**src/rtl/ram_copy_engine.sv**
```systemverilog
// -----------------------------------------------------------------------------
// ram_copy_engine
//   Drives one port of a dual-port RAM to run block jobs. A job either copies
//   i_len words from i_src_addr to i_dst_addr or fills the destination with
//   i_fill_val. A copy reads one word and writes it before reading the next, so
//   the addresses rise strictly. A running checksum (mod 2**DATA_W) of the words
//   written by the current job is kept in o_sum.
//
// Ports
//   clk          in   Clock, rising edge.
//   rst          in   Asynchronous reset, active high.
//   i_start      in   Job request, sampled only in IDLE.
//   i_src_addr   in   Source start address (unused in fill mode).
//   i_dst_addr   in   Destination start address.
//   i_len        in   Word count, 0..2**ADDR_W.
//   i_fill_en    in   1 = fill, 0 = copy.
//   i_fill_val   in   Fill constant.
//   o_busy       out  High in RD, WR and FILL.
//   o_done       out  One-cycle pulse when the job completes.
//   o_sum        out  Checksum of the words written by the last job.
//   o_mem_addr   out  RAM address.
//   o_mem_wdata  out  RAM write data.
//   o_mem_wr     out  RAM write enable.
//   i_mem_rdata  in   RAM read data, registered (valid the cycle after a read).
// -----------------------------------------------------------------------------
module ram_copy_engine #(
  parameter int DATA_W = 8,
  parameter int ADDR_W = 6
) (
  input  logic              clk,
  input  logic              rst,
  input  logic              i_start,
  input  logic [ADDR_W-1:0] i_src_addr,
  input  logic [ADDR_W-1:0] i_dst_addr,
  input  logic [ADDR_W:0]   i_len,
  input  logic              i_fill_en,
  input  logic [DATA_W-1:0] i_fill_val,
  output logic              o_busy,
  output logic              o_done,
  output logic [DATA_W-1:0] o_sum,
  output logic [ADDR_W-1:0] o_mem_addr,
  output logic [DATA_W-1:0] o_mem_wdata,
  output logic              o_mem_wr,
  input  logic [DATA_W-1:0] i_mem_rdata
);

  typedef enum logic [2:0] {
    S_IDLE,
    S_RD,
    S_WR,
    S_FILL,
    S_DONE
  } state_t;

  state_t            r_state;
  state_t            w_next_state;

  logic [ADDR_W-1:0] r_src;
  logic [ADDR_W-1:0] r_dst;
  logic [ADDR_W:0]   r_remaining;
  logic [DATA_W-1:0] r_fill_val;
  logic [DATA_W-1:0] r_sum;

  // Port values seen in the previous cycle; IDLE and DONE replay them so the
  // RAM port does not toggle between jobs.
  logic [ADDR_W-1:0] r_last_addr;
  logic [DATA_W-1:0] r_last_wdata;

  logic              w_last;
  logic [ADDR_W-1:0] w_mem_addr;
  logic [DATA_W-1:0] w_mem_wdata;

  // The word being written in WR/FILL is the final one of the job.
  assign w_last = (r_remaining == (ADDR_W+1)'(1));

  // NOTE: state is held in flops with async reset and updated with non-blocking
  // assignments so every flop samples pre-edge values regardless of block order.
  always_ff @(posedge clk or posedge rst) begin
    if (rst) begin
      r_state <= S_IDLE;
    end else begin
      r_state <= w_next_state;
    end
  end

  // NOTE: every output of this block gets a default first, otherwise paths that
  // skip an assignment would infer latches.
  always_comb begin
    w_next_state = r_state;
    unique case (r_state)
      S_IDLE: begin
        if (i_start) begin
          if (i_len == '0)    w_next_state = S_DONE;
          else if (i_fill_en) w_next_state = S_FILL;
          else                w_next_state = S_RD;
        end
      end
      S_RD:    w_next_state = S_WR;
      S_WR:    w_next_state = w_last ? S_DONE : S_RD;
      S_FILL:  w_next_state = w_last ? S_DONE : S_FILL;
      S_DONE:  w_next_state = S_IDLE;
      default: w_next_state = S_IDLE;
    endcase
  end

  // RAM port decode. Write enable depends only on the state register, so an
  // asynchronous reset drops it immediately.
  always_comb begin
    w_mem_addr  = r_last_addr;
    w_mem_wdata = r_last_wdata;
    o_mem_wr    = 1'b0;
    unique case (r_state)
      S_RD: begin
        w_mem_addr = r_src;
      end
      S_WR: begin
        w_mem_addr  = r_dst;
        w_mem_wdata = i_mem_rdata;
        o_mem_wr    = 1'b1;
      end
      S_FILL: begin
        w_mem_addr  = r_dst;
        w_mem_wdata = r_fill_val;
        o_mem_wr    = 1'b1;
      end
      default: ;
    endcase
  end

  always_ff @(posedge clk or posedge rst) begin
    if (rst) begin
      r_src        <= '0;
      r_dst        <= '0;
      r_remaining  <= '0;
      r_fill_val   <= '0;
      r_sum        <= '0;
      r_last_addr  <= '0;
      r_last_wdata <= '0;
    end else begin
      r_last_addr  <= w_mem_addr;
      r_last_wdata <= w_mem_wdata;
      unique case (r_state)
        S_IDLE: begin
          if (i_start) begin
            r_src       <= i_src_addr;
            r_dst       <= i_dst_addr;
            r_remaining <= i_len;
            r_fill_val  <= i_fill_val;
            r_sum       <= '0;
          end
        end
        S_WR: begin
          r_sum       <= r_sum + i_mem_rdata;
          r_src       <= r_src + ADDR_W'(1);
          r_dst       <= r_dst + ADDR_W'(1);
          r_remaining <= r_remaining - (ADDR_W+1)'(1);
        end
        S_FILL: begin
          r_sum       <= r_sum + r_fill_val;
          r_dst       <= r_dst + ADDR_W'(1);
          r_remaining <= r_remaining - (ADDR_W+1)'(1);
        end
        default: ;
      endcase
    end
  end

  assign o_busy      = (r_state == S_RD) || (r_state == S_WR) || (r_state == S_FILL);
  assign o_done      = (r_state == S_DONE);
  assign o_sum       = r_sum;
  assign o_mem_addr  = w_mem_addr;
  assign o_mem_wdata = w_mem_wdata;

endmodule

```
**config.mk**
```make
export PLATFORM = ihp-sg13g2
export DESIGN_NAME = ram_copy_engine
export DESIGN_NICKNAME = d
export VERILOG_FILES = /design/src/rtl/ram_copy_engine.sv
export SDC_FILE = /design/constraint.sdc
export NUM_CORES = 1
export LEC_CHECK = 0
export BUFFER_PORTS_ARGS = -buffer_cell sg13g2_buf_2
export CAP_MARGIN = 20
export CORE_AREA = 20 20 137 140
export CTS_BUF_LIST = sg13g2_buf_8
export DETAILED_ROUTE_END_ITERATION = 16
export DIE_AREA = 0 0 157 160
export PLACE_DENSITY = 0.64
export SLEW_MARGIN = 20
export SYNTH_ARGS = -nofsm -noshare
export SYNTH_HDL_FRONTEND = slang
export SYNTH_SLANG_ARGS = --single-unit
```
**constraint.sdc**
```tcl
create_clock -name clk -period 2.19 [get_ports clk]
set_input_delay 0.438 -clock clk [delete_from_list [all_inputs] [get_ports clk]]
set_output_delay 0.438 -clock clk [all_outputs]
set_load 0.01 [all_outputs]
```
==> Word-level counts from Yosys, hierarchy flattened <==
Cells that the tools add are included.
{ "op_classes": {"add_sub_neg": 5, "eq_ne": 6, "n_mux": 17, "reduce_logical": 12} }
{ "ops": {"columns": ["cell", "count"], "rows": [
  ["case mux 6 bit (2 select lines)", 3],
  ["case mux 8 bit (3 select lines)", 1],
  ["adder 8 bit", 2],
  ["case mux 8 bit (2 select lines)", 1],
  ["case mux 7 bit (2 select lines)", 1],
  ["adder 6 x 1 -> 6 bit (second input constant)", 2],
  ["2-to-1 mux 3 bit", 4],
  ["2-to-1 mux 6 bit", 2],
  ["case mux 3 bit (4 select lines)", 1],
  ["2-to-1 mux 8 bit", 1],
  ["AND reduction 2 bit", 4],
  ["== test 7 x 1 -> 1 bit (second input constant)", 1],
  ["logical NOT 7 bit", 1],
  ["2-to-1 mux 7 bit", 1],
  ["subtractor 7 x 1 -> 7 bit (second input constant)", 1],
  ["== test 3 x 2 -> 1 bit (second input constant)", 2],
  ["nonzero test 2 bit", 2],
  ["== test 3 x 1 -> 1 bit (second input constant)", 1],
  ["== test 3 bit (second input constant)", 1],
  ["logical NOT 3 bit", 1],
  ["nonzero test 3 bit", 1],
  ["logical OR 1 bit", 2],
  ["2-to-1 mux 2 bit", 1],
  ["inequality test 2 bit (second input constant)", 1],
  ["2 further kinds", 2]
]} }
{ "totals": {"reg_bits": 52, "in_bits": 39, "elab_cells": 48} }

==> Depth between registers and ports, before layout <==
Gate-level depths: netlist of run 1.
{ "depth": {"depth_word": 4, "mapped_depth": 10} }

==> Worst setup path after synthesis of run 1 <==
No wires, ideal clock.
{ "synth_timing": {"path_kind": "input to register", "start": "input port i_mem_rdata[0]", "end": "register r_sum[7] (netlist: o_sum[7])", "setup_time_ps": 120, "arrival_ps": 1382, "required_time_ps": 2070, "slack_ps": 687, "stages": 8, "n_path_buf": 0, "path_cell_list": "a21o_1 -> a221oi_1 -> a21o_1 -> a221oi_1 -> a221oi_1 -> xor2_1 -> o21ai_1 -> nand2b_1"} }
{ "synth_between": {"elab_chain_cells": 2} }
{ "synth_lines": {"columns": ["item", "line", "source"], "rows": [
  ["from (decl)", "44", "input logic [DATA_W-1:0] i_mem_rdata"],
  ["adder 8 bit", "153", "r_sum <= r_sum + i_mem_rdata;"],
  ["case mux 8 bit (3 select lines)", "142", "unique case (r_state)"],
  ["to (signal assigned)", "153", null],
  ["to (signal assigned)", "159", "r_sum <= r_sum + r_fill_val;"],
  ["to (decl)", "62", "logic [DATA_W-1:0] r_sum;"]
]} }
No other way between the ends.
A chain may end at the register's enable or synchronous reset.

==> Worst setup path in the final report of run 1 <==
{ "layout_timing": {"start": "register r_state[2]", "end": "output port o_mem_wdata[7]"} }
{ "layout_between": {"elab_chain_cells": 2, "elab_cells_between_ends": 3, "classes_between": "eq/ne (2); mux (1)"} }
{ "layout_lines": {"columns": ["item", "line", "source"], "rows": [
  ["from (decl)", "55", "state_t r_state;"],
  ["from (signal assigned)", "82", "r_state <= w_next_state;"],
  ["== test 3 x 2 -> 1 bit", "112", "unique case (r_state)"],
  ["case mux 8 bit (2 select lines) (*)", "112", null],
  ["to (decl)", "42", "output logic [DATA_W-1:0] o_mem_wdata,"]
]} }
Every way passes the cells marked *; elsewhere a longest branch is shown, timed or not.

==> metrics.txt, run 1 <==
NetSw=~1.5 mW; largest net degree at the start of global routing=9; sw frac=around a third; Fin. Hold Viols=0; Clock Power Share=a little under an eighth; Max-Cap Viols=0; CTS tree=built; status=finished clean; Post-CTS Setup Bufs=0; Finished Cell Area=around 6000 µm²; Root Buffer=buf_8; number of core rows=31; required time worst endpoint=1.75 ns; Global Route Metal4 Usage=0%; crit path time final=1.856 ns; Final Net Count=463; Final Util=between 40% and 50%; GR Util Metal3=a little under a tenth; total power=around 4.7 mW; full die area=25120 µm²; Slew @ Worst Pin=approximately 0.34 ns; sequential element share of the synthesized area=48.14%; clock sink total=52; Synth Cell Area=between 5000 and 6000 µm²; Final Skew=between 0.002 and 0.003 ns; crit-path max FO=8; crit end category=primary output; Static Leak=around 490 nW; PostCTS Resize Cnt=0; Initial Util=between 30 and 40%; grt Metal2 use=approximately 16%; peak supply drop=~10000 µV; Syn-to-layout area delta=16.42%; Worst Path Arrival=1.42 ns; CP Class=flop to primary output; WL Metal3=4815 µm; vias in the first global route=between 2000 and 3000; max-fanout violation count=0; RSZ-0062 raised after global routing=false; DP HPWL=8997 µm; Skew-Pair Late Insertion Delay=0.17 ns; layout cell share with drive strength beyond 1=17.84%; antenna-violating nets left=0; #FFs+latches synth=52; Placed Cells=between 400 and 500; vias per cell=6.232; final wirelength=roughly 11000 µm; placed cell area=5928 µm²; H-tree depth=3; Die Wd=~160 µm; Max Fclk=538.7 MHz; routability cong.=0.4940; non-filler instance count after layout=426; GRT Total Usage=6.082%; max-slew violations=0; Worst-path clk slew=about 0.03 ns; # Taps=0; Routed wire per std cell=~26 µm; Min-Delay Path Class=flop to flop; setup violators final=0; DRC=0; PortBufs=63; Ports=64; Tcrit/Tclk final=between 80% and 90%; antenna violations before repair=0; combinational fraction of design power=40.9%; grt total ovfl=0; diode count=0; DRT iter0 DRCs=between 90 and 100; via count=approximately 2700; first-pass GRT wire length=approximately 17000 µm; cts hold-fix bufs=0; Die Span Y=160 µm; slew margin rel.=between 80% and 90%; synthesized net count=between 300 and 400; GRT busiest layer=Metal2; Cells after Synth=341; Int Power=approximately 3.2 mW; Metal2 Wirelength=around 6200 µm; Max Buffers Root-to-Sink=2; power density cells=between 700 and 800 nW/µm²; Sequential Power Share=a little under half; setup TNS=0 ns; wire length on Metal4=210 µm; core area=13670 µm²; Cell variety after synth=28; yosys warns=1; Worst Setup Start Kind=flop; Syn Area/Cell=~16 µm²; DR pass1 iterations=4; Num CTS Buffers=9
==> per-layer routing <==
layer / part of all wire, % / up-vias
Metal1: - / 1394
Metal2: 55 / 1217
Metal3: 43 / 44
Metal4: 1.9 / 0
Metal5: 0 / -
==> cell type report <==
type | count | area, µm²
Clock inverter | 4 | 21.77
Timing Repair Buffer | 90 | 776.6
Inverter | 17 | 94.35
Clock buffer | 9 | 212.3
Fill cell | 869 | 7506
Sequential cell | 52 | 2547
Multi-Input combinational cell | 254 | 2509
==> logic make-up after synthesis <==
| group | synth area share (%) |
|---|---|
| simple gates | 18.51 |
| flops | 48.14 |
| xor+xnor | 3.291 |
| compound gates | 20.11 |
| buf+inv | 4.457 |
| mux | 5.486 |
==> critical path, stage by stage (launching register included) <==
cell      delay (ns)
dfrbpq_1        0.23
nand2b_1        0.15
buf_1           0.19
buf_1           0.21
buf_1           0.20
nand2_1         0.08
o21ai_1         0.06
buf_2           0.12
==> flip-flops by register name (all words and copies together) (netlist names) <==
register	cells
o_sum	8
r_fill_val	8
r_last_wdata	8
r_remaining	7
r_dst	6
r_last_addr	6
r_src	6
r_state	3
==> synth_stat cells <==
cell type | count | share of area (%)
a221oi_1 | 4 | 1.1
xor2_1 | 4 | 1.1
nor3_2 | 1 | 0.31
nor2_1 | 19 | 2.6
and3_1 | 1 | 0.24
nor3_1 | 7 | 1.2
nor4_1 | 2 | 0.41
buf_2 | 2 | 0.34
nor2b_1 | 4 | 0.69
xnor2_1 | 8 | 2.2
mux2_1 | 16 | 5.5
inv_1 | 16 | 1.6
nand2_1 | 39 | 5.3
nand3b_1 | 1 | 0.24
nand2b_1 | 6 | 1.0
or2_1 | 5 | 0.86
a21o_1 | 7 | 1.7
or3_1 | 1 | 0.24
dfrbpq_1 | 52 | 48
inv_2 | 1 | 0.14
o21ai_1 | 48 | 8.2
a22oi_1 | 16 | 3.3
nand4_1 | 1 | 0.21
nand3_1 | 14 | 2.4
and2_1 | 16 | 2.7
a21oi_1 | 34 | 5.8
buf_1 | 15 | 2.1
buf_4 | 1 | 0.27
==> cell usage in the layout, fill, tap and decap left out <==
cell type | Yosys | layout
a221oi_1 | 4 | 4
inv_1 | 16 | 20
mux2_1 | 16 | 16
and2_1 | 16 | 16
nor3_2 | 1 | 1
and3_1 | 1 | 1
nor4_1 | 2 | 2
nor3_1 | 7 | 7
xnor2_1 | 8 | 8
dfrbpq_1 | 52 | 52
a21oi_1 | 34 | 34
o21ai_1 | 48 | 48
a21o_1 | 7 | 7
nand2b_1 | 6 | 6
buf_2 | 2 | 64
nand3b_1 | 1 | 1
buf_8 | 0 | 9
buf_1 | 15 | 25
xor2_1 | 4 | 4
nor2b_1 | 4 | 4
inv_2 | 1 | 1
nor2_1 | 19 | 19
or3_1 | 1 | 1
buf_4 | 1 | 1
nand3_1 | 14 | 14
nand2_1 | 39 | 39
nand4_1 | 1 | 1
a22oi_1 | 16 | 16
or2_1 | 5 | 5
==> stage by stage <==
stage / hold slack (ns) / worst slack [ns]
2_1_floorplan: 0.2634 / 0.6340
6_report: 0.2932 / 0.3337
3_3_place_gp: 0.2799 / 0.5049
4_1_cts: 0.2921 / 0.3307
3_5_place_dp: 0.2829 / 0.4531
5_1_grt: 0.3026 / 0.1721
==> power groups by stage <==
stage / combinational, mW / sequential (mW) / clock [mW]
3_3_place_gp: 1.89 / 2.21 / 0
5_1_grt: 2.14 / 2.26 / 0.585
2_1_floorplan: 1.40 / 2.15 / 0
6_report: 1.91 / 2.21 / 0.548
4_1_cts: 1.93 / 2.21 / 0.560
3_5_place_dp: 1.92 / 2.22 / 0
==> path summary, 6_finish.rpt <==
path | start | endpoint | slack [ns] | cells after the start
worst max-delay path | r_state[2] | o_mem_wdata[7] | 0.33 | 7
worst min-delay path | r_remaining[6] | r_remaining[6] | 0.29 | 2
worst max register to register | r_state[0] | o_sum[7] | 0.43 | 9
worst min register to register | r_remaining[6] | r_remaining[6] | 0.29 | 2
max in group asynchronous | rst | r_remaining[0] | 1.10 | 4
min in group asynchronous | rst | r_last_wdata[7] | 0.65 | 2
Power figures use the tool's default switching activity.
==> inputs of run 2 (changes only) <==
--- a/config.mk
+++ b/config.mk
@@ -11,7 +11,7 @@
 export CTS_BUF_LIST = sg13g2_buf_8
 export DETAILED_ROUTE_END_ITERATION = 16
 export DIE_AREA = 0 0 157 160
-export PLACE_DENSITY = 0.64
+export PLACE_DENSITY = 0.67
 export SLEW_MARGIN = 20
 export SYNTH_ARGS = -nofsm -noshare
 export SYNTH_HDL_FRONTEND = slang
==> constraint.sdc (replaced) <==
create_clock -name clk -period 1.66 [get_ports clk]
set_input_delay 0.332 -clock clk [delete_from_list [all_inputs] [get_ports clk]]
set_output_delay 0.332 -clock clk [all_outputs]
set_load 0.01 [all_outputs]
==> run 2 against run 1 <==
  * Critical path type is now flop to flop
  * Via count is 3.2% higher
  * Hold slack worse by 0.0091 ns
  * Clock-buffer cell count stayed put
  * Largest cell class unchanged
  * Die area stayed put
  * First-iteration DRC count is 100% higher
  * Utilization is 1.5 points higher
==> metrics.txt, run 2 (synthesis results as in run 1) <==
Int Power=around 4.3 mW; commonest cells after routing, fill and taps aside=buf_2, dfrbpq_1, o21ai_1; first-pass GRT wire length=approximately 18000 µm; Sequential Power Share=between 40% and 50%; max-slew violations=0; Final Util=around 47%; full die area=25120 µm²; clock sink total=52; required time worst endpoint=around 1.7 ns; cell mode on critical path=a221oi_1; crit path time final=1.578 ns; cts hold-fix bufs=0; RSZ-0062 raised after global routing=true; number of core rows=31; crit-path cells=nand3b_1 > buf_4 > mux2_2 > o21ai_1 > a221oi_1 > buf_2 > a221oi_1 > xor2_1 > nand3_1 > nand2b_1; Die Wd=roughly 160 µm; NetSw=~2.1 mW; Clock Power Share=a little under an eighth; peak supply drop=approximately 15000 µV; Worst Setup Start Kind=flop; routability cong.=0.5072; H-tree depth=3; Fin. Hold Viols=0; Tcrit/Tclk final=between 90% and 100%; Die Span Y=about 160 µm; vias in the first global route=~2800; power density cells=a little over 1000 nW/µm²; CP max stage delay=0.21 ns; Max Buffers Root-to-Sink=2; diode count=0; Final Skew=about 0.0027 ns; slew margin rel.=84.07%; DR pass1 iterations=4; core area=13670 µm²; commonest non-fill, non-tap cell in the layout=buf_2; Max-Cap Viols=0; DRC=0; antenna-violating nets left=0; grt total ovfl=0; total power=around 6.4 mW; Static Leak=approximately 490 nW; PortBufs=63; final wirelength=about 12000 µm; max-fanout violation count=0; Ports=between 60 and 70; Initial Util=38.72%; CTS tree=built; DRT iter0 DRCs=between 150 and 200; sw frac=~33%; Min-Delay Path Class=flop to flop; combinational fraction of design power=43.5%; Worst-path clk slew=roughly 0.030 ns; Slowest cell on crit path=mux2_2; Root Buffer=buf_8; crit end category=flop; R2R Setup Slk=~0.08 ns; # Taps=0; vias per cell=a little over 6; Syn-to-layout area delta=20.23%; Routed wire per std cell=~26 µm; Final Net Count=~480; Num CTS Buffers=9; crit-path max FO=5; largest net degree at the start of global routing=9; Max Fclk=633.6 MHz; status=finished clean; layout cell share with drive strength beyond 1=a little over a fifth; GRT Total Usage=around 6.4%; Slew @ Worst Pin=between 0.3 and 0.4 ns; Skew-Pair Late Insertion Delay=roughly 0.18 ns; Worst Path Arrival=around 1.6 ns; antenna violations before repair=0; DP HPWL=roughly 9200 µm; setup violators final=0; via count=2741; CP Class=flop to flop
-- run 2: per-layer routing --
layer | wire [µm] | track usage [%] | vias to the layer above
Metal1 | - | - | 1436
Metal2 | 6248 | 16.10 | 1245
Metal3 | 5191 | 10.22 | 60
Metal4 | 286 | 0 | 0
Metal5 | 0 | 0 | -
-- run 2: area by class of cell --
cell class / count / area [µm²]
Fill cell: 852 / 7305
Multi-Input combinational cell: 254 / 2520
Clock inverter: 4 / 21.77
Clock buffer: 9 / 212.3
Timing Repair Buffer: 109 / 965.3
Inverter: 17 / 94.35
Sequential cell: 52 / 2549
-- run 2: per-stage QoR --
step	std cells	cell area, µm²	worst slack (ns)	hold WS [ns]	setup TNS (ns)
3_5_place_dp	425	6031	-0.02745	0.2795	-0.02745
4_1_cts	440	6292	0.04592	0.2886	0
2_1_floorplan	341	5293	0.2088	0.2634	0
5_1_grt	445	6363	-0.04626	0.3036	-0.04626
3_3_place_gp	425	6031	0.07159	0.2795	0
6_report	445	6363	0.08179	0.2842	0
-- run 2: path summary, 6_finish.rpt --
kind                           startpoint  cells past startpoint              to
max                            r_state[2]                     10        o_sum[7]
min                        r_remaining[6]                      2  r_remaining[6]
max reg2reg                    r_state[2]                     10        o_sum[7]
min reg2reg                r_remaining[6]                      2  r_remaining[6]
max in group asynchronous             rst                      3   r_fill_val[4]
min in group asynchronous             rst                      2   r_fill_val[7]
-- run 2: what timing repair did --
item	CTS	global route
gates resized for setup	2	10
pin swaps	1	7
setup buffers	2	5
setup endpoints to repair	6	12
-- run 2: power by group through the flow --
stage	combinational (mW)	clock (mW)	sequential (mW)
2_1_floorplan	1.85	0	2.84
3_3_place_gp	2.56	0	2.90
3_5_place_dp	2.66	0	2.91
4_1_cts	2.72	0.736	2.90
5_1_grt	3.11	0.776	2.95
6_report	2.79	0.722	2.90
-- run 2: worst max-delay path: cells and delay by family (launching register included) --
family | cells | cell delay, ns
AO/OA/AOI/OAI | 3 | 0.42
XOR/XNOR | 1 | 0.19
buffers and inverters | 2 | 0.21
flip-flops | 1 | 0.19
multiplexers | 1 | 0.21
AND/OR/NAND/NOR | 3 | 0.23
==> inputs of run 3 (changes only) <==
--- a/config.mk
+++ b/config.mk
@@ -11,7 +11,7 @@
 export CTS_BUF_LIST = sg13g2_buf_8
 export DETAILED_ROUTE_END_ITERATION = 16
 export DIE_AREA = 0 0 157 160
-export PLACE_DENSITY = 0.67
+export PLACE_DENSITY = 0.64
 export SLEW_MARGIN = 20
 export SYNTH_ARGS = -nofsm -noshare
 export SYNTH_HDL_FRONTEND = slang
==> constraint.sdc (replaced) <==
create_clock -name clk -period 1.7 [get_ports clk]
set_input_delay 0.34 -clock clk [delete_from_list [all_inputs] [get_ports clk]]
set_output_delay 0.34 -clock clk [all_outputs]
set_load 0.01 [all_outputs]
==> run 3 against run 2 <==
  * First-iteration DRC count down 24%
  * Hold slack improved by 0.0087 ns
  * Critical endpoint unchanged
  * Power decreased by 2.7%
  * Critical path depth grew 1
  * Setup slack improved by 0.036 ns
==> metrics.txt, run 3 (synthesis results as in run 1) <==
status=finished clean; routability cong.=0.4928; antenna-violating nets left=0; total power=a little over 6 mW; Syn-to-layout area delta=20.16%; number of core rows=31; Max-Cap Viols=0; Worst-path clk slew=approximately 0.030 ns; post-route setup slack=between 0.1 and 0.15 ns; max-fanout violation count=0; commonest non-fill, non-tap cell in the layout=buf_2; Tcrit/Tclk final=around 93%; register area=roughly 2500 µm²; peak supply drop=16830 µV; multi-input logic area=approximately 2500 µm²; core area=between 10000 and 15000 µm²; layout cell share with drive strength beyond 1=a little under a fifth; Worst Path Arrival=around 1.6 ns; max-slew violations=0; GRT Total Usage=under 10%; Max Buffers Root-to-Sink=2; Final Net Count=between 400 and 500; final wirelength=about 12000 µm; diode count=0; slew margin rel.=roughly 89%; antenna violations before repair=0; R2R Setup Slk=~0.12 ns; Initial Util=between 30% and 40%; Worst Setup Start Kind=flop; vias in the first global route=approximately 2800; full die area=25120 µm²; Die Span Y=roughly 160 µm; crit end category=flop; Fin. Hold Viols=0; via count=2715; Final Skew=~0.0025 ns; cts hold-fix bufs=0; clock sink total=52; # Taps=0; commonest cells after routing, fill and taps aside=buf_2, dfrbpq_1, o21ai_1; DRC=0; Static Leak=489.1 nW; CP Class=flop to flop; largest net degree at the start of global routing=9; first-pass GRT wire length=17980 µm; Min-Delay Path Class=flop to flop; Ports=64; Die Wd=157 µm; power density cells=979.9 nW/µm²; required time worst endpoint=~1.8 ns; crit-path max FO=4; crit path time final=between 1.5 and 2 ns; CTS tree=built; Skew-Pair Late Insertion Delay=about 0.17 ns; DP HPWL=about 9100 µm; dpl ws=just over 0.04 ns; Routed wire per std cell=25.94 µm; Final Util=46.53%; Root Buffer=buf_8; setup violators final=0; DR pass1 iterations=4; vias per cell=between 6 and 7; Slew @ Worst Pin=about 0.27 ns; Num CTS Buffers=9; Fillers=about 830; DRT iter0 DRCs=about 150; Max Fclk=roughly 630 MHz; PortBufs=63; H-tree depth=3; grt total ovfl=0
## run 3: what timing repair did
item | 4_1_cts | 5_1_grt
setup endpoints to repair | 0 | 11
setup buffers | 0 | 14
gates resized for setup | 0 | 3
## run 3: worst max-delay path, stage by stage, from the launching register on
cell	delay, ns
dfrbpq_1	0.18
nand3b_1	0.07
buf_4	0.10
buf_1	0.07
mux2_1	0.18
a22oi_1	0.12
a221oi_1	0.11
buf_2	0.11
a221oi_1	0.16
xor2_1	0.18
nand3_1	0.10
nand2b_1	0.05
## run 3: final cells by class
type                    instances  share of cell area, %
flip-flops and latches         52                  40.06
multi-input cells             254                  39.54
repair buffers                111                  15.24
clock buffers                   9                  3.338
inverters                      17                  1.484
clock inverters                 4                 0.3424
## run 3: power by group
group          switching, mW  internal (mW)
logic                   1.41           1.29
clock network          0.313          0.397
registers              0.296           2.53
## run 3: worst paths after layout
kind                                       from               to  depth (start not counted)
worst max-delay path                 r_state[2]         o_sum[7]                         11
worst min-delay path            r_last_wdata[3]  r_last_wdata[3]                          2
worst max register to register       r_state[2]         o_sum[7]                         11
worst min register to register  r_last_wdata[3]  r_last_wdata[3]                          2
max in group asynchronous                   rst         r_src[5]                          4
min in group asynchronous                   rst         o_sum[1]                          2
## run 3: stage by stage
stage          hold WS (ns)  cell area, µm²  setup TNS, ns  std cells
3_3_place_gp         0.2791            6006              0        420
6_report             0.2929            6359              0        447
5_1_grt              0.3085            6359     -0.0004098        447
4_1_cts              0.2952            6240              0        433
2_1_floorplan        0.2634            5293              0        341
3_5_place_dp         0.2859            6006              0        420
## run 3: layer usage
layer | vias up | track usage [%] | routed length [µm]
Metal1 | 1442 | - | -
Metal3 | 52 | 9.654 | 4912
Metal2 | 1221 | 16.17 | 6479
Metal4 | 0 | 0 | 202
Metal5 | - | 0 | 0
